This design was run with a modified .lib file in place of the original IHP SG13G2 PDK's. Gate delays, capacitances and power were changed (see the excerpt below), so these are not the results of the original IHP SG13G2. The PDK's .lef, .gds and wire RC files are unchanged.

$ cat config.mk
export PLATFORM = ihp-sg13g2
export DESIGN_NAME = seg_scan_ctrl
export DESIGN_NICKNAME = d
export VERILOG_FILES = /design/src/rtl/seg_scan_ctrl.sv
export SDC_FILE = /design/constraint.sdc
export NUM_CORES = 1
export LEC_CHECK = 0
export ABC_AREA = 1
export BUFFER_PORTS_ARGS = -buffer_cell sg13g2_buf_2
export CORE_ASPECT_RATIO = 1.1
export CORE_MARGIN = 20
export CORE_UTILIZATION = 58
export DETAILED_ROUTE_END_ITERATION = 10
export LIB_FILES = /design/modified/sg13g2_stdcell_typ_1p20V_25C.lib
export PLACE_DENSITY_LB_ADDON = 0.12
export REMOVE_ABC_BUFFERS = 1
export SLEW_MARGIN = 0
export SYNTH_ARGS = -nofsm -noshare
export SYNTH_HDL_FRONTEND = slang
export SYNTH_SLANG_ARGS = --single-unit
$ cat constraint.sdc
create_clock -name clk -period 1.7 [get_ports clk]
set_input_delay 0.085 -clock clk [delete_from_list [all_inputs] [get_ports clk]]
set_output_delay 0.085 -clock clk [all_outputs]
set_load 0.01 [all_outputs]
$ cat src/rtl/seg_scan_ctrl.sv
// Four-digit common-anode seven-segment scan controller with per-digit on-time and blank guard.
// Optional leading-zero suppression is compiled in when SEG_LZ_SUPPRESS_EN is defined.
module seg_scan_ctrl #(
  parameter int DRIVE_CYC = 100000,
  parameter int GUARD_CYC = 1000
) (
  input  logic       clk,
  input  logic       rst,
  input  logic       en,
  input  logic       wr_en,
  input  logic [1:0] wr_addr,
  input  logic [3:0] wr_data,
  input  logic       wr_blank,
  input  logic       wr_dp,
  output logic [3:0] AN,
  output logic [6:0] seg,
  output logic       DP,
  output logic       frame_done
);

  localparam int MAX_CYC = (DRIVE_CYC > GUARD_CYC) ? DRIVE_CYC : GUARD_CYC;
  localparam int CNT_W   = $clog2(MAX_CYC + 1);

  localparam logic [CNT_W-1:0] DRIVE_LAST = CNT_W'(DRIVE_CYC - 1);
  localparam logic [CNT_W-1:0] GUARD_LAST = CNT_W'((GUARD_CYC > 0) ? GUARD_CYC - 1 : 0);

  localparam logic [1:0] S_OFF   = 2'd0;
  localparam logic [1:0] S_DRIVE = 2'd1;
  localparam logic [1:0] S_GUARD = 2'd2;

  logic [1:0]       state, state_n;
  logic [1:0]       ptr, ptr_n;
  logic [CNT_W-1:0] cnt, cnt_n;
  logic             fd_n;

  logic [3:0] dig_val [4];
  logic [3:0] dig_blank;
  logic [3:0] dig_dp;

  logic [3:0] lz;
  logic [3:0] an_sel;
  logic [3:0] cur_val;
  logic       cur_blank;
  logic       cur_dp;
  logic       cur_lz;

  // Active-low {a,b,c,d,e,f,g} glyphs for 0123456789AbCdEF.
  function automatic logic [6:0] seg7(input logic [3:0] v);
    logic [6:0] s;
    case (v)
      4'h0: s = 7'b0000001;
      4'h1: s = 7'b1001111;
      4'h2: s = 7'b0010010;
      4'h3: s = 7'b0000110;
      4'h4: s = 7'b1001100;
      4'h5: s = 7'b0100100;
      4'h6: s = 7'b0100000;
      4'h7: s = 7'b0001111;
      4'h8: s = 7'b0000000;
      4'h9: s = 7'b0000100;
      4'hA: s = 7'b0001000;
      4'hB: s = 7'b1100000;
      4'hC: s = 7'b0110001;
      4'hD: s = 7'b1000010;
      4'hE: s = 7'b0110000;
      default: s = 7'b0111000;
    endcase
    return s;
  endfunction

  always_comb begin
    state_n = state;
    ptr_n   = ptr;
    cnt_n   = cnt + 1'b1;
    fd_n    = 1'b0;
    if (!en) begin
      state_n = S_OFF;
      ptr_n   = 2'd3;
      cnt_n   = '0;
    end else begin
      case (state)
        S_OFF: begin
          state_n = S_DRIVE;
          ptr_n   = 2'd3;
          cnt_n   = '0;
        end
        S_DRIVE: begin
          if (cnt == DRIVE_LAST) begin
            cnt_n = '0;
            if (GUARD_CYC == 0) begin
              ptr_n = ptr - 2'd1;
              fd_n  = (ptr == 2'd0);
            end else begin
              state_n = S_GUARD;
            end
          end
        end
        S_GUARD: begin
          if (cnt == GUARD_LAST) begin
            cnt_n   = '0;
            state_n = S_DRIVE;
            ptr_n   = ptr - 2'd1;
            fd_n    = (ptr == 2'd0);
          end
        end
        default: begin
          state_n = S_OFF;
          ptr_n   = 2'd3;
          cnt_n   = '0;
        end
      endcase
    end
  end

  always_ff @(posedge clk) begin
    if (rst) begin
      state <= S_OFF;
      ptr   <= 2'd3;
      cnt   <= '0;
    end else begin
      state <= state_n;
      ptr   <= ptr_n;
      cnt   <= cnt_n;
    end
  end

  always_ff @(posedge clk) begin
    if (rst) begin
      for (int i = 0; i < 4; i++) dig_val[i] <= 4'h0;
      dig_blank <= 4'hF;
      dig_dp    <= 4'h0;
    end else if (wr_en) begin
      dig_val[wr_addr]   <= wr_data;
      dig_blank[wr_addr] <= wr_blank;
      dig_dp[wr_addr]    <= wr_dp;
    end
  end

`ifdef SEG_LZ_SUPPRESS_EN
  // A digit counts as "leading" only if everything to its left is zero or dark.
  logic [3:0] dig_zero;
  logic [3:0] dig_lead;
  always_comb begin
    for (int i = 0; i < 4; i++) dig_zero[i] = (dig_val[i] == 4'h0);
    dig_lead = dig_zero | dig_blank;
    lz[3] = dig_zero[3];
    lz[2] = dig_zero[2] & dig_lead[3];
    lz[1] = dig_zero[1] & dig_lead[3] & dig_lead[2];
    lz[0] = 1'b0;
  end
`else
  assign lz = 4'b0000;
`endif

  always_comb begin
    an_sel      = 4'b1111;
    an_sel[ptr] = 1'b0;
    cur_val     = dig_val[ptr];
    cur_blank   = dig_blank[ptr];
    cur_dp      = dig_dp[ptr];
    cur_lz      = lz[ptr];
  end

  // Output stage: registered view of the current phase, one cycle behind the FSM.
  always_ff @(posedge clk) begin
    if (rst) begin
      AN         <= 4'b1111;
      seg        <= 7'b1111111;
      DP         <= 1'b1;
      frame_done <= 1'b0;
    end else begin
      frame_done <= fd_n;
      if (state == S_DRIVE) begin
        AN  <= an_sel;
        seg <= (cur_blank | cur_lz) ? 7'b1111111 : seg7(cur_val);
        DP  <= cur_blank ? 1'b1 : ~cur_dp;
      end else begin
        AN  <= 4'b1111;
        seg <= 7'b1111111;
        DP  <= 1'b1;
      end
    end
  end

endmodule
$ cat ihp-sg13g2_excerpts/config.mk
# From ihp-sg13g2/config.mk (excerpt)
# The design's config.mk overrides what is set with ?=.
export DONT_USE_CELLS += \
sg13g2_lgcp_1 \
sg13g2_sighold \
sg13g2_slgcp_1 \
sg13g2_dfrbp_2
export IO_PLACER_V ?= Metal2
export IO_PLACER_H ?= Metal3
export CORE_MARGIN ?= 17.5
export PLACE_DENSITY ?= 0.65
export MIN_ROUTING_LAYER    ?= Metal2
export MAX_ROUTING_LAYER    ?= Metal5
$ cat ihp-sg13g2_excerpts/tech.lef
# From ihp-sg13g2/lef/sg13g2_tech.lef (excerpt)
LAYER Metal2
  TYPE ROUTING ;
  DIRECTION VERTICAL ;
  PITCH 0.48 ;
  WIDTH 0.20 ;
END Metal2
LAYER Metal3
  TYPE ROUTING ;
  DIRECTION HORIZONTAL ;
  PITCH 0.42 ;
  WIDTH 0.20 ;
END Metal3
LAYER Metal4
  TYPE ROUTING ;
  DIRECTION VERTICAL ;
  PITCH 0.48 ;
  WIDTH 0.20 ;
END Metal4
LAYER Metal5
  TYPE ROUTING ;
  DIRECTION HORIZONTAL ;
  PITCH 0.42 ;
  WIDTH 0.20 ;
END Metal5
# From ihp-sg13g2/lef/sg13g2_stdcell.lef (excerpt)
SITE CoreSite
  CLASS CORE ;
  SIZE 0.48 BY 3.78 ;
END CoreSite
$ cat ihp-sg13g2_excerpts/setRC.tcl
# From ihp-sg13g2/setRC.tcl (excerpt)
# kohm/um and pF/um, for estimates until the routed wires are extracted.
set_layer_rc -layer Metal2 -resistance 2.53519E-03 -capacitance 1.69121E-04
set_layer_rc -layer Metal3 -resistance 1.54329E-03 -capacitance 1.82832E-04
set_layer_rc -layer Metal4 -resistance 6.31424E-04 -capacitance 1.66454E-04
set_layer_rc -layer Metal5 -resistance 6.84051E-04 -capacitance 8.57431E-05
set_wire_rc -signal -resistance 2.07259E-03 -capacitance 1.73072E-04
set_wire_rc -clock -resistance 2.48603E-03 -capacitance 1.44812E-04
$ cat ihp-sg13g2_excerpts/modified/cells.lib
/* Modified .lib (not the original IHP SG13G2 values) */
/* An excerpt, not the whole library; the values are the modified ones that the flow read. Cells:
   for some kinds of gate, the type with the most instances after synthesis of the first run. Some
   cells of the worst setup path after layout of the first run are included. Delay tables are given
   for some arcs of that path, cut to the rows and columns near its slews and loads. Of an arc's
   conditions, only those that set its delay on the path are kept. Further tables are examples, with
   their first few index points only. Other cells, attributes and tables are omitted. */
/* /design/modified/sg13g2_stdcell_typ_1p20V_25C.lib (modified) */
library (sg13g2_stdcell_typ_1p20V_25C) {
  delay_model : table_lookup;
  capacitive_load_unit (1,pf);
  leakage_power_unit : "1pW";
  time_unit : "1ns";
  voltage_unit : "1V";
  input_threshold_pct_fall : 50;
  input_threshold_pct_rise : 50;
  nom_voltage : 1.2;
  output_threshold_pct_fall : 50;
  output_threshold_pct_rise : 50;
  slew_lower_threshold_pct_fall : 20;
  slew_lower_threshold_pct_rise : 20;
  slew_upper_threshold_pct_fall : 80;
  slew_upper_threshold_pct_rise : 80;
  power_lut_template (POWER_7x7ds1) {
    variable_1 : input_transition_time;
    variable_2 : total_output_net_capacitance;
  }
  lu_table_template (TIMING_DELAY_7x7ds1) {
    variable_1 : input_net_transition;
    variable_2 : total_output_net_capacitance;
  }
  power_lut_template (passive_POWER_7x1ds1) {
    variable_1 : input_transition_time;
  }
  cell (sg13g2_a21oi_1) {
    area : 9.072;
    cell_leakage_power : 77.8444;
    pin (Y) {
      direction : "output";
      function : "!((A1*A2)+B1)";
      timing () {
        related_pin : "A1";
        timing_sense : negative_unate;
        timing_type : combinational;
        cell_rise (TIMING_DELAY_7x7ds1) {
          index_1 ("0.0186, 0.0966, 0.174");
          index_2 ("0.001, 0.0234");
          values ( \
            "0.0464411, 0.176916", \
            "0.0719213, 0.20905", \
            "0.0858692, 0.236067" \
          );
        }
      }
    }
    pin (A1) {
      direction : "input";
      capacitance : 0.00310434;
    }
    pin (A2) {
      direction : "input";
      capacitance : 0.00314097;
    }
    pin (B1) {
      direction : "input";
      capacitance : 0.00296464;
    }
  }
  cell (sg13g2_and3_1) {
    area : 12.7008;
    cell_leakage_power : 54.2649;
    pin (X) {
      direction : "output";
      function : "(A*B*C)";
      timing () {
        related_pin : "A";
        timing_sense : positive_unate;
        timing_type : combinational;
        cell_rise (TIMING_DELAY_7x7ds1) {
          index_1 ("0.0186, 0.0966, 0.174");
          index_2 ("0.001, 0.0234, 0.039");
          values ( \
            "0.134851, 0.248262, 0.314206", \
            "0.18255, 0.296727, 0.363104", \
            "0.217274, 0.333753, 0.400162" \
          );
        }
      }
    }
    pin (A) {
      direction : "input";
      capacitance : 0.00253572;
    }
    pin (B) {
      direction : "input";
      capacitance : 0.00251441;
    }
    pin (C) {
      direction : "input";
      capacitance : 0.00252248;
    }
  }
  cell (sg13g2_buf_1) {
    area : 7.2576;
    cell_leakage_power : 39.7141;
    pin (X) {
      direction : "output";
      function : "A";
    }
    pin (A) {
      direction : "input";
      capacitance : 0.00228602;
    }
  }
  cell (sg13g2_buf_2) {
    area : 9.072;
    pin (X) {
      direction : "output";
      function : "A";
      timing () {
        related_pin : "A";
        timing_sense : positive_unate;
        timing_type : combinational;
        cell_rise (TIMING_DELAY_7x7ds1) {
          index_1 ("0.0186, 0.0966");
          index_2 ("0.001, 0.0468");
          values ( \
            "0.0846631, 0.190565", \
            "0.141198, 0.248732" \
          );
        }
      }
    }
    pin (A) {
      direction : "input";
      capacitance : 0.00264545;
    }
  }
  cell (sg13g2_dfrbpq_1) {
    area : 48.9888;
    cell_leakage_power : 214.417;
    pin (Q) {
      direction : "output";
      function : "IQ";
      timing () {
        related_pin : "CLK";
        timing_sense : non_unate;
        timing_type : rising_edge;
        cell_rise (TIMING_DELAY_7x7ds1) {
          index_1 ("0.0186, 0.0966");
          index_2 ("0.001, 0.0234");
          values ( \
            "0.192264, 0.272514", \
            "0.238476, 0.319433" \
          );
        }
      }
    }
    pin (CLK) {
      direction : "input";
      capacitance : 0.00304665;
      internal_power () {
        rise_power (passive_POWER_7x1ds1) {
          index_1 ("0.0186, 0.0966");
          values ( \
            "0.0151341, 0.0146049" \
          );
        }
      }
    }
    pin (D) {
      direction : "input";
      capacitance : 0.00156158;
    }
    pin (RESET_B) {
      direction : "input";
      capacitance : 0.00559533;
    }
    ff (IQ,IQN) {
      clear : "RESET_B'";
      clocked_on : "CLK";
      next_state : "D";
    }
  }
  cell (sg13g2_inv_1) {
    area : 5.4432;
    cell_leakage_power : 44.1022;
    pin (Y) {
      direction : "output";
      function : "!(A)";
      timing () {
        related_pin : "A";
        timing_sense : negative_unate;
        timing_type : combinational;
        cell_fall (TIMING_DELAY_7x7ds1) {
          index_1 ("0.0186, 0.0966");
          index_2 ("0.001, 0.0234, 0.039");
          values ( \
            "0.0242582, 0.0880208, 0.130062", \
            "0.0484147, 0.143777, 0.189688" \
          );
        }
      }
      internal_power () {
        related_pin : "A";
        rise_power (POWER_7x7ds1) {
          index_1 ("0.0186, 0.0966");
          index_2 ("0.001, 0.0234");
          values ( \
            "0.0019587, 0.00251876", \
            "0.00195812, 0.002207" \
          );
        }
      }
    }
    pin (A) {
      direction : "input";
      capacitance : 0.00395708;
    }
  }
  cell (sg13g2_nand2_1) {
    area : 7.2576;
    cell_leakage_power : 32.4982;
    pin (Y) {
      direction : "output";
      function : "!(A*B)";
      timing () {
        related_pin : "A";
        timing_sense : negative_unate;
        timing_type : combinational;
        cell_fall (TIMING_DELAY_7x7ds1) {
          index_1 ("0.0966, 0.174, 0.3294");
          index_2 ("0.001, 0.0234");
          values ( \
            "0.0624588, 0.195407", \
            "0.0776118, 0.237414", \
            "0.0983341, 0.303443" \
          );
        }
      }
    }
    pin (A) {
      direction : "input";
      capacitance : 0.00288593;
    }
    pin (B) {
      direction : "input";
      capacitance : 0.00297812;
    }
  }
  cell (sg13g2_nor2_1) {
    area : 7.2576;
    cell_leakage_power : 30.6817;
    pin (Y) {
      direction : "output";
      function : "!(A+B)";
      internal_power () {
        related_pin : "B";
        rise_power (POWER_7x7ds1) {
          index_1 ("0.0186, 0.0966, 0.174");
          index_2 ("0.001, 0.0234");
          values ( \
            "0.00171762, 0.00203889", \
            "0.00165348, 0.00184412", \
            "0.00177197, 0.00182711" \
          );
        }
      }
    }
    pin (A) {
      direction : "input";
      capacitance : 0.00316231;
    }
    pin (B) {
      direction : "input";
      capacitance : 0.00303582;
    }
  }
  cell (sg13g2_nor3_1) {
    area : 9.072;
    pin (Y) {
      direction : "output";
      function : "!(A+B+C)";
      timing () {
        related_pin : "C";
        timing_sense : negative_unate;
        timing_type : combinational;
        cell_rise (TIMING_DELAY_7x7ds1) {
          index_1 ("0.0186, 0.0966, 0.174");
          index_2 ("0.0234, 0.039");
          values ( \
            "0.248226, 0.380741", \
            "0.27676, 0.409796", \
            "0.306178, 0.438909" \
          );
        }
      }
    }
    pin (A) {
      direction : "input";
      capacitance : 0.00313142;
    }
    pin (B) {
      direction : "input";
      capacitance : 0.00314315;
    }
    pin (C) {
      direction : "input";
      capacitance : 0.00301471;
    }
  }
  cell (sg13g2_o21ai_1) {
    area : 9.072;
    cell_leakage_power : 86.1152;
    pin (Y) {
      direction : "output";
      function : "!((A1+A2)*B1)";
      timing () {
        related_pin : "B1";
        timing_sense : negative_unate;
        timing_type : combinational;
        when : "(!A1 * A2)";
        cell_rise (TIMING_DELAY_7x7ds1) {
          index_1 ("0.0186, 0.0966");
          index_2 ("0.001, 0.0234");
          values ( \
            "0.0249007, 0.0986698", \
            "0.0474924, 0.139893" \
          );
        }
      }
    }
    pin (A1) {
      direction : "input";
      capacitance : 0.00404586;
    }
    pin (A2) {
      direction : "input";
      capacitance : 0.00400872;
    }
    pin (B1) {
      direction : "input";
      capacitance : 0.00385156;
    }
  }
  cell (sg13g2_tiehi) {
    area : 7.2576;
    cell_leakage_power : 20.3231;
    pin (L_HI) {
      direction : "output";
      function : "1";
    }
  }
  cell (sg13g2_xnor2_1) {
    area : 14.5152;
    cell_leakage_power : 103.227;
    pin (Y) {
      direction : "output";
      function : "!(A^B)";
      timing () {
        related_pin : "A";
        timing_sense : non_unate;
        timing_type : combinational;
        cell_rise (TIMING_DELAY_7x7ds1) {
          index_1 ("0.0186, 0.0966");
          index_2 ("0.001, 0.0234, 0.039");
          values ( \
            "0.069627, 0.238611, 0.353724", \
            "0.10488, 0.279786, 0.395365" \
          );
        }
      }
    }
    pin (A) {
      direction : "input";
      capacitance : 0.00562179;
    }
    pin (B) {
      direction : "input";
      capacitance : 0.00508831;
    }
  }
}
Results with the modified .lib:
# Cells and area after synthesis of the first run, for the excerpt's cell types
# cell n total_area_um2
set synth_cell_usage {}
lappend synth_cell_usage {inv_1 68 370.1}
lappend synth_cell_usage {dfrbpq_1 60 2939.3}
lappend synth_cell_usage {nor2_1 50 362.9}
lappend synth_cell_usage {nand2_1 43 312.1}
lappend synth_cell_usage {o21ai_1 34 308.4}
lappend synth_cell_usage {nor3_1 24 217.7}
lappend synth_cell_usage {a21oi_1 22 199.6}
lappend synth_cell_usage {and3_1 4 50.8}
lappend synth_cell_usage {buf_1 3 21.8}
lappend synth_cell_usage {xnor2_1 1 14.5}
lappend synth_cell_usage {tiehi 1 7.3}
lappend synth_cell_usage {{other types (10)} 33 353.5}
lappend synth_cell_usage {total 343 5158.1}

# Slew, load and delay along the final worst setup path of the first run
# Loads are pin plus wire capacitance. Wire resistance can move a delay away from a plain table lookup.
dict set report layout_path_start {
  path_type {input port to flip-flop}
  input_arrival_ns 0.0850
}
# cell pins edges input_wire_delay_ns input_transition_ns fanout load_cap_pF cell_delay_ns t_out_ns
set layout_path_arcs {}
lappend layout_path_arcs {buf_2 {A to X} {rise to rise} 0.0001 0.0001 2 0.0069 0.0848 0.1698}
lappend layout_path_arcs {dlygate4sd3_1 {A to X} {rise to rise} 0.0000 0.0374 2 0.0105 0.5859 0.7558}
lappend layout_path_arcs {inv_1 {A to Y} {rise to fall} 0.0001 0.0933 2 0.0073 0.0737 0.8296}
lappend layout_path_arcs {nor3_1 {C to Y} {fall to rise} 0.0000 0.0516 6 0.0234 0.2602 1.0898}
lappend layout_path_arcs {nor2b_1 {B_N to Y} {rise to rise} 0.0001 0.3076 2 0.0110 0.2063 1.2962}
lappend layout_path_arcs {nand2_1 {A to Y} {rise to fall} 0.0001 0.1154 1 0.0028 0.0774 1.3737}
lappend layout_path_arcs {dlygate4sd3_1 {A to X} {fall to fall} 0.0000 0.0540 1 0.0048 0.5913 1.9651}
lappend layout_path_arcs {o21ai_1 {B1 to Y} {fall to rise} 0.0000 0.0631 1 0.0032 0.0463 2.0114}
dict set report layout_path_end {
  arrival_ns 2.0114
  required_time_ns 2.0713
  path_slack_ns 0.0599
}

Results with the modified .lib:
==> results of run 1 <==
[final cells by class]
type / instances / area (sq um)
Inverter: 68 / 372
Fill cell: 365 / 1880
Timing Repair Buffer: 47 / 539
Sequential cell: 60 / 2940
Tie cell: 60 / 435
Multi-Input combinational cell: 211 / 1840
Clock buffer: 21 / 428
[synthesized netlist by cell type, drive strengths merged]
| library cell | count | area (sq um) |
|---|---|---|
| inv | 68 | 370 |
| dfrbpq | 60 | 2940 |
| nor2 | 51 | 374 |
| nand2 | 45 | 334 |
| o21ai | 34 | 308 |
| nor3 | 27 | 267 |
| a21oi | 22 | 200 |
| nand3 | 9 | 81.6 |
| a22oi | 7 | 75.9 |
| nor4 | 5 | 54.4 |
| and3 | 4 | 50.8 |
| buf | 3 | 21.8 |
| nor2b | 3 | 27.2 |
| a21o | 1 | 12.7 |
| nand2b | 1 | 9.07 |
| nand4 | 1 | 10.9 |
| tiehi | 1 | 7.26 |
| xnor2 | 1 | 14.5 |
[state kept, by name, summed over array words and instances (netlist names), named ones only]
| name | flops |
|---|---|
| cnt | 17 |
| seg | 7 |
| AN | 4 |
| frame_done | 1 |
| dig_val | 16 |
| ptr | 2 |
| state | 2 |
| dig_blank | 4 |
| dig_dp | 4 |
| DP | 1 |
[routing by layer]
metal	track usage	wire length (microns)
Metal5	0	0
Metal3	0.115	3970
Metal4	0.000788	357
Metal2	0.180	4400
[worst max-delay path, delay by kind of cell]
kind | cells | cell delay (ns)
buf+inv | 4 | 1.33
simple gates | 3 | 0.55
compound gates | 1 | 0.05
[cells by family after synthesis]
family	synth area share
buffers and inverters	0.0760
AO/OA/AOI/OAI	0.116
flip-flops	0.570
AND/OR/NAND/NOR	0.234
XOR/XNOR	0.00281
other	0.00141
[report_power, final]
group          total (W)  internal (W)  switching (W)
registers        0.00255       0.00255     0.00000788
logic           0.000114     0.0000425      0.0000718
clock network    0.00115      0.000745       0.000404
[path summary, 6_finish.rpt]
path	to	cells after the start	slack, ns	startpoint
min	dig_val[3][2]$_DFFE_PP_	4	0.05	wr_en
max	dig_dp[2]$_SDFFE_PP0P_	8	0.06	wr_addr[1]
min reg2reg	cnt[0]$_SDFF_PP0_	1	0.36	cnt[0]$_SDFF_PP0_
max reg2reg	seg[1]$_SDFF_PP1_	10	0.16	flop
[stage by stage]
stage / util / cells / total power [W]
global route: 0.777 / 467 / 0.00391
CTS: 0.774 / 467 / 0.00383
floorplan: - / 399 / 0.00265
finish: 0.777 / 467 / 0.00382
detailed placement: 0.692 / 430 / 0.00268
global placement: 0.692 / 430 / 0.00268
[repair_timing]
action / in CTS / in global routing
hold buffers: 16 / 0
endpoints found under the setup margin: 0 / 6
endpoints found under the hold margin: 30 / 0
resized for setup: 0 / 6
==> results.cfg, run 1 <==
[place]
pre_cts_slack_ns = 0.126
dpl_cell_area_sq_mm = 0.00584
place.gp.congestion = 0.502
hpwl_microns = 6430
numPortBuffers = 24

[power]
ir_worst_vdd_uv = 9110
p_leak_nw = 61.4
powerDensity_mw_per_mm2 = 582

[cts]
cts_tree = built
postCtsSetupBuffers = 0
cts_made_buffers = 17
clockRootBuffer = buf_4
clockBufferDepth = 2
cts.sinks = 60
cts.clk_slew.worst_paths_ns = 0.05
clk_latency_ns = 0.53
htree_num_levels = 4

[global_routing]
grt.total_usage = 0.0718
grt_max_degree = 17
grt_pass1_wl_microns = 14600
grt_overflow = 0
grt_pass1_vias = 2505
antenna_found_initial = 0

[sta]
holdWs_ns = 0.0466
worst_pin_slew_ns = 0.308
min_period_ns = 1.64
maxSlewViolCount = 0
setup_viol = 0
hold_violations = 0
setup_slack_ns = 0.0599
grt_setup_unrepaired = no
fmax_ghz = 0.610
fin_skew_ns = 0.00838
setup-tns-final_ns = 0
finalCritPeriodShare = 0.965
slew_headroom = 0.877
fanout_violations = 1

[final_layout]
nNetsFinal = 477
areaGrowthSynthToFinish_pct = 27.1
diodes = 0
final_common_cell = inv_1
final_cell_mix = 67 x inv_1, 60 x dfrbpq_1, 60 x tiehi, 50 x nor2_1, 43 x nand2_1
fin_area_sq_mm = 0.00656
drive_gt1_frac = 0.124

[synthesis]
synth_seq_cells = 60
syn_area_per_cell_sq_um = 15.0
synth_cell_types = 21
yosysSeqAreaShare = 0.570
syn-instance-count = 343
synth_area_sq_mm = 0.00516
ys_warn_count = 1

[floorplan]
start_util = 0.611
coreArea_sq_mm = 0.00844
die_h_microns = 139
nWellTaps = 0
rows = 25
io_pins = 25
chipWidth_microns = 130
die-area_sq_mm = 0.0180

[setup_path]
cp.required_ns = 2.07
crit_arrival_ns = 2.01
crit_chain = buf_2 -> dlygate4sd3_1 -> inv_1 -> nor3_1 -> nor2b_1 -> nand2_1 -> dlygate4sd3_1 -> o21ai_1
crit_top_cell = dlygate4sd3_1
slowest_delay_ns = 0.59
criticalPathCategory = in -> reg
worstPathMaxFanout = 6
critPathLaunchType = primary input
slowest_stage = dlygate4sd3_1
critPathCaptureType = flop

[route]
first_pass_iters = 4
remaining_drc_errors = 0
wl_per_cell_microns = 18.7
drt-total-wl_microns = 8730
drtIter0Drc = 152
drt-vias-per-instance = 5.32
antenna_left = 0
vias = 2486

[run]
maxCapViolations = 0

[outcome]
violations = max-fanout violations
status = complete, but fails checks

[worst_hold_path]
hold_class = in -> reg
Power figures use the tool's default switching activity.
==> inputs of run 2 (changes only) <==
- RECOVER_POWER: unset -> 25
- TNS_END_PERCENT: unset -> 20
Results with the modified .lib:
==> run 2 against run 1 <==
Compared with the run above:
- the flow still finishes with violations (max-fanout violations)
- hold slack got worse by 0.0014 ns
- first-iteration DRC count grew 5.9%
- largest power group unchanged
- via count is essentially flat
- sequential share of layout area increased by 0.16 points
- clock-buffer cell count did not move
- sequential power is essentially flat
- critical path type unchanged
- register-to-register slack about the same
- non-clock buffer count did not move
==> results.cfg, run 2 (synthesized netlist as in run 1, its figures left out) <==
[setup_path]
critPathLaunch = wr_addr[1]
slowest_delay_ns = 0.59
crit_end = dig_dp[2]$_SDFFE_PP0P_
worstPathMaxFanout = 6
crit_chain = buf_2 -> dlygate4sd3_1 -> inv_1 -> nor3_1 -> nor2b_1 -> nand2_1 -> dlygate4sd3_1 -> o21ai_1
cp.required_ns = 2.07
critPathCaptureType = flop
reg2reg_slack_ns = 0.16
criticalPathCategory = in -> reg
reg2reg_depth = 10
crit_arrival_ns = 2.01
crit_top_cell = dlygate4sd3_1
slowest_stage = dlygate4sd3_1
critPathLaunchType = primary input
r2r-end = seg[1]$_SDFF_PP1_

[power]
p_comb_frac = 0.030
powerDensity_mw_per_mm2 = 584
p_leak_nw = 61.2
pwr-share-seq = 0.669
p_switching_w = 0.000485
pwr-share-clk = 0.301
swShare = 0.127
p_int_w = 0.00333
ir_worst_vdd_uv = 9120

[final_layout]
drive_gt1_frac = 0.0964
areaGrowthSynthToFinish_pct = 26.6
final_cell_mix = 67 x inv_1, 60 x dfrbpq_1, 60 x tiehi, 50 x nor2_1, 43 x nand2_1
top_regs = cnt: 17 flops, dig_val: 16 flops, seg: 7 flops
multi_input_area_sq_mm = 0.00184
fill_cells = 372
final_common_cell = inv_1
seq_area_sq_mm = 0.00294
largest-register = cnt
instances_no_fill = 467
nNetsFinal = 477
largest_reg_flops = 17
postLayoutCoreUtil = 0.774
diodes = 0

[cts]
cts_tree = built
clk_latency_ns = 0.53
cts_made_buffers = 17
cts.sinks = 60
cts.clk_slew.worst_paths_ns = 0.05
clockBufferDepth = 2
clockRootBuffer = buf_4
htree_num_levels = 4
postCtsSetupBuffers = 0

[global_routing]
grt.total_usage = 0.0718
grt_pass1_wl_microns = 14600
grt_overflow = 0
grt_pass1_vias = 2505
grt_max_degree = 17
antenna_found_initial = 0

[place]
place.gp.congestion = 0.502
hpwl_microns = 6430
numPortBuffers = 24
dp.cells = 430

[route]
highest_layer = Metal4
wl_metal3_microns = 3960
wl_per_cell_microns = 18.7
vias = 2487
drtIter0Drc = 161
wl_metal2_microns = 4430
remaining_drc_errors = 0
first_pass_iters = 4
antenna_left = 0
drt-total-wl_microns = 8750
wl_metal4_microns = 357
drt-vias-per-instance = 5.33

[sta]
fanout_violations = 1
setup-tns-final_ns = 0
maxSlewViolCount = 0
slew_headroom = 0.877
grt_setup_unrepaired = no
fmax_ghz = 0.609
worst_pin_slew_ns = 0.307
setup_viol = 0
min_period_ns = 1.64
fin_skew_ns = 0.00837
hold_violations = 0
finalCritPeriodShare = 0.966

[outcome]
status = complete, but fails checks
violations = max-fanout violations

[floorplan]
chipWidth_microns = 130
die_h_microns = 139
coreArea_sq_mm = 0.00844
rows = 25
io_pins = 25
nWellTaps = 0
die-area_sq_mm = 0.0180
start_util = 0.611

[worst_hold_path]
hold_class = in -> reg

[run]
maxCapViolations = 0
## run 2: cell count changes in the layout (fill, tap and decap cells not counted)
cell | before | now
buf_1 | 5 | 18
buf_2 | 29 | 16
## run 2: how the worst min path moves through the flow
stage / cells after the start / end / slack [ns] / startpoint
after global routing: 4 / dig_val[3][3]$_DFFE_PP_ / 0.03 / wr_en
after detailed placement: 3 / dig_dp[2]$_SDFFE_PP0P_ / 0.33 / wr_dp
after floorplan: 2 / dig_dp[2]$_SDFFE_PP0P_ / 0.20 / wr_dp
after global placement: 1 / cnt[0]$_SDFF_PP0_ / 0.33 / cnt[0]$_SDFF_PP0_
final: 4 / dig_val[3][2]$_DFFE_PP_ / 0.05 / wr_en
after CTS: 5 / dig_val[2][1]$_SDFFCE_PN0P_ / 0.02 / wr_en
## run 2: through the flow
step,total power [W],worst slack [ns],hold WS (ns),instance area [sq um]
6_report,0.00382,0.0570,0.0452,6530
5_1_grt,0.00391,0.0189,0.0294,6530
4_1_cts,0.00383,0.0891,0.0242,6530
3_5_place_dp,0.00268,0.126,0.335,5840
3_3_place_gp,0.00268,0.161,0.328,5840
2_1_floorplan,0.00265,0.233,0.201,5560
## run 2: worst max-delay path, delay by kind of cell
kind	cells	cell delay [ns]
buffers and inverters	4	1.33
AND/OR/NAND/NOR	3	0.55
AO/OA/AOI/OAI	1	0.05
## run 2: timing repair
item / in CTS / in global routing
resized for setup: 0 / 6
hold buffers: 16 / 0
endpoints found under the setup margin: 0 / 6
hold endpoints to repair: 30 / 0
## run 2: area by class of cell
cell class                      count  area share
Sequential cell                    60       0.450
Multi-Input combinational cell    211       0.282
Timing Repair Buffer               47      0.0789
Tie cell                           60      0.0667
Clock buffer                       21      0.0656
Inverter                           68      0.0569
## run 2: metal layers
metal | vias up | track usage
Metal1 | 1341 | -
Metal5 | - | 0
Metal3 | 58 | 0.115
Metal4 | 0 | 0.000788
Metal2 | 1088 | 0.180
## run 2: power groups by stage
| stage | combinational (W) | clock [W] | sequential (W) |
|---|---|---|---|
| 2_1_floorplan | 0.0000600 | 0 | 0.00259 |
| 3_3_place_gp | 0.0000868 | 0 | 0.00259 |
| 3_5_place_dp | 0.0000890 | 0 | 0.00259 |
| 4_1_cts | 0.000108 | 0.00117 | 0.00255 |
| 5_1_grt | 0.000127 | 0.00123 | 0.00255 |
| 6_report | 0.000114 | 0.00115 | 0.00255 |
==> inputs of run 3 (changes only) <==
- BUFFER_PORTS_ARGS: -buffer_cell sg13g2_buf_2 -> -buffer_cell sg13g2_buf_1
Results with the modified .lib:
==> run 3 against run 2 <==
Compared with the run above:
- the run still ends with max-fanout violations unresolved
- via count fell by 1.1%
- global-route usage shrank 0.29 points
- final area shrank 0.47%
- wire length decreased by 3.8%
- final cell count up 0.21%
==> results.cfg, run 3 (synthesized netlist as in run 1, its figures left out) <==
[floorplan]
die_h_microns = 139
rows = 25
io_pins = 25
die-area_sq_mm = 0.0180
start_util = 0.611
nWellTaps = 0
chipWidth_microns = 130
coreArea_sq_mm = 0.00844

[cts]
clk_latency_ns = 0.53
cts_made_buffers = 17
clockBufferDepth = 2
htree_num_levels = 4
cts.clk_slew.worst_paths_ns = 0.05
cts_tree = built
cts.sinks = 60
clockRootBuffer = buf_4

[final_layout]
largest-register = cnt
top_regs = cnt: 17 flops, dig_val: 16 flops, seg: 7 flops
final_common_cell = inv_1
fin_area_sq_mm = 0.00650
fill_cells = 365
diodes = 0
postLayoutCoreUtil = 0.771
areaGrowthSynthToFinish_pct = 26.0
drive_gt1_frac = 0.0641
final_cell_mix = 68 x inv_1, 60 x dfrbpq_1, 60 x tiehi, 50 x nor2_1, 43 x nand2_1
largest_reg_flops = 17
nNetsFinal = 478

[setup_path]
crit_top_cell = dlygate4sd3_1
worstPathMaxFanout = 4
crit_arrival_ns = 1.95
critPathTopFamily = buffers and inverters
critPathLaunchType = primary input
slowest_stage = dlygate4sd3_1
reg2reg_depth = 8
critPathCaptureType = flop
crit_chain = dlygate4sd3_1 -> buf_1 -> inv_1 -> nor3_2 -> buf_2 -> a21oi_1 -> dlygate4sd3_1 -> o21ai_1
critPathBufInv = 5
path_depth = 8
slowest_delay_ns = 0.60
cp.required_ns = 2.07
critPathLaunch = wr_addr[0]
criticalPathCategory = in -> reg

[route]
remaining_drc_errors = 0
wl_metal3_microns = 3840
drt-total-wl_microns = 8410
wl_per_cell_microns = 18.0
vias = 2459
first_pass_iters = 5
drt-vias-per-instance = 5.25
wl_metal4_microns = 394
wl_metal2_microns = 4170
antenna_left = 0
drtIter0Drc = 158

[global_routing]
grt_pass1_wl_microns = 14200
grt.total_usage = 0.0689
grt_overflow = 0
grt_max_degree = 17
grt_pass1_vias = 2486
antenna_found_initial = 0

[sta]
fin_skew_ns = 0.00385
fanout_violations = 1
hold_violations = 0
setup_viol = 0
min_period_ns = 1.58
finalCritPeriodShare = 0.928
fmax_ghz = 0.634
grt_setup_unrepaired = no
maxSlewViolCount = 0
worst_pin_slew_ns = 0.386
setup-tns-final_ns = 0
slew_headroom = 0.846

[worst_hold_path]
min-delay-start = wr_en
hold_class = in -> reg
hold_depth = 4

[place]
numPortBuffers = 24
dpl_cell_area_sq_mm = 0.00580
place.gp.congestion = 0.502
hpwl_microns = 6400

[power]
powerDensity_mw_per_mm2 = 586
ir_worst_vdd_uv = 10200
p_leak_nw = 62.4

[outcome]
status = complete, but fails checks
violations = max-fanout violations

[run]
maxCapViolations = 0
run 3: changes by cell type in the layout (fill, tap and decap cells not counted):
cell / change
buf_1: +13
buf_2: -11
a21oi_1: +4
a21oi_2: -4
dlygate4sd3_1: -2
buf_4: -1
buf_8: +1
dlygate4sd2_1: +1
inv_1: +1
inv_2: -1
nor3_1: -1
nor3_2: +1
run 3: worst paths after layout:
path / slack (ns) / end
worst max-delay path: 0.12 / dig_blank[3]$_SDFFE_PP1P_
worst min-delay path: 0.1 / dig_val[3][3]$_DFFE_PP_
worst max register to register: 0.16 / seg[4]$_SDFF_PP1_
worst min register to register: 0.35 / cnt[0]$_SDFF_PP0_
run 3: through the flow:
stage,power (W),std cells,hold slack (ns),setup slack [ns]
global placement,0.00268,431,0.323,0.178
global route,0.00390,468,0.0852,0.00686
floorplan,0.00265,399,0.201,0.233
CTS,0.00383,467,0.0541,0.0838
finish,0.00381,468,0.0974,0.122
detailed placement,0.00268,431,0.337,0.111
run 3: power by group:
group	switching [W]	internal (W)
Sequential	0.00000785	0.00255
Clock	0.000396	0.000745
Combinational	0.0000708	0.0000405
run 3: what timing repair did:
| item | 4_1_cts | 5_1_grt |
|---|---|---|
| endpoints found under the hold margin | 26 | 0 |
| setup endpoints to repair | 0 | 8 |
| setup buffers | 0 | 1 |
| hold buffers | 15 | 0 |
| resized for setup | 0 | 5 |
run 3: area by class of cell:
type                    instances  area [sq um]  area share
multi-input cells             211          1830       0.281
tie cells                      60           435      0.0670
flip-flops and latches         60          2940       0.452
clock buffers                  21           428      0.0659
repair buffers                 48           501      0.0770
inverters                      68           370      0.0569
run 3: layer usage:
| metal | up-vias | GRT usage | part of all wire |
|---|---|---|---|
| Metal2 | 1050 | 0.174 | 0.50 |
| Metal3 | 69 | 0.110 | 0.46 |
| Metal4 | 2 | 0 | 0.047 |
| Metal1 | 1338 | - | - |
| Metal5 | - | 0 | 0.00059 |
run 3: worst min-delay path, cell delays in order:
cell,delay (ns)
buf_1,0.15
and3_1,0.24
nand2_1,0.07
o21ai_1,0.04
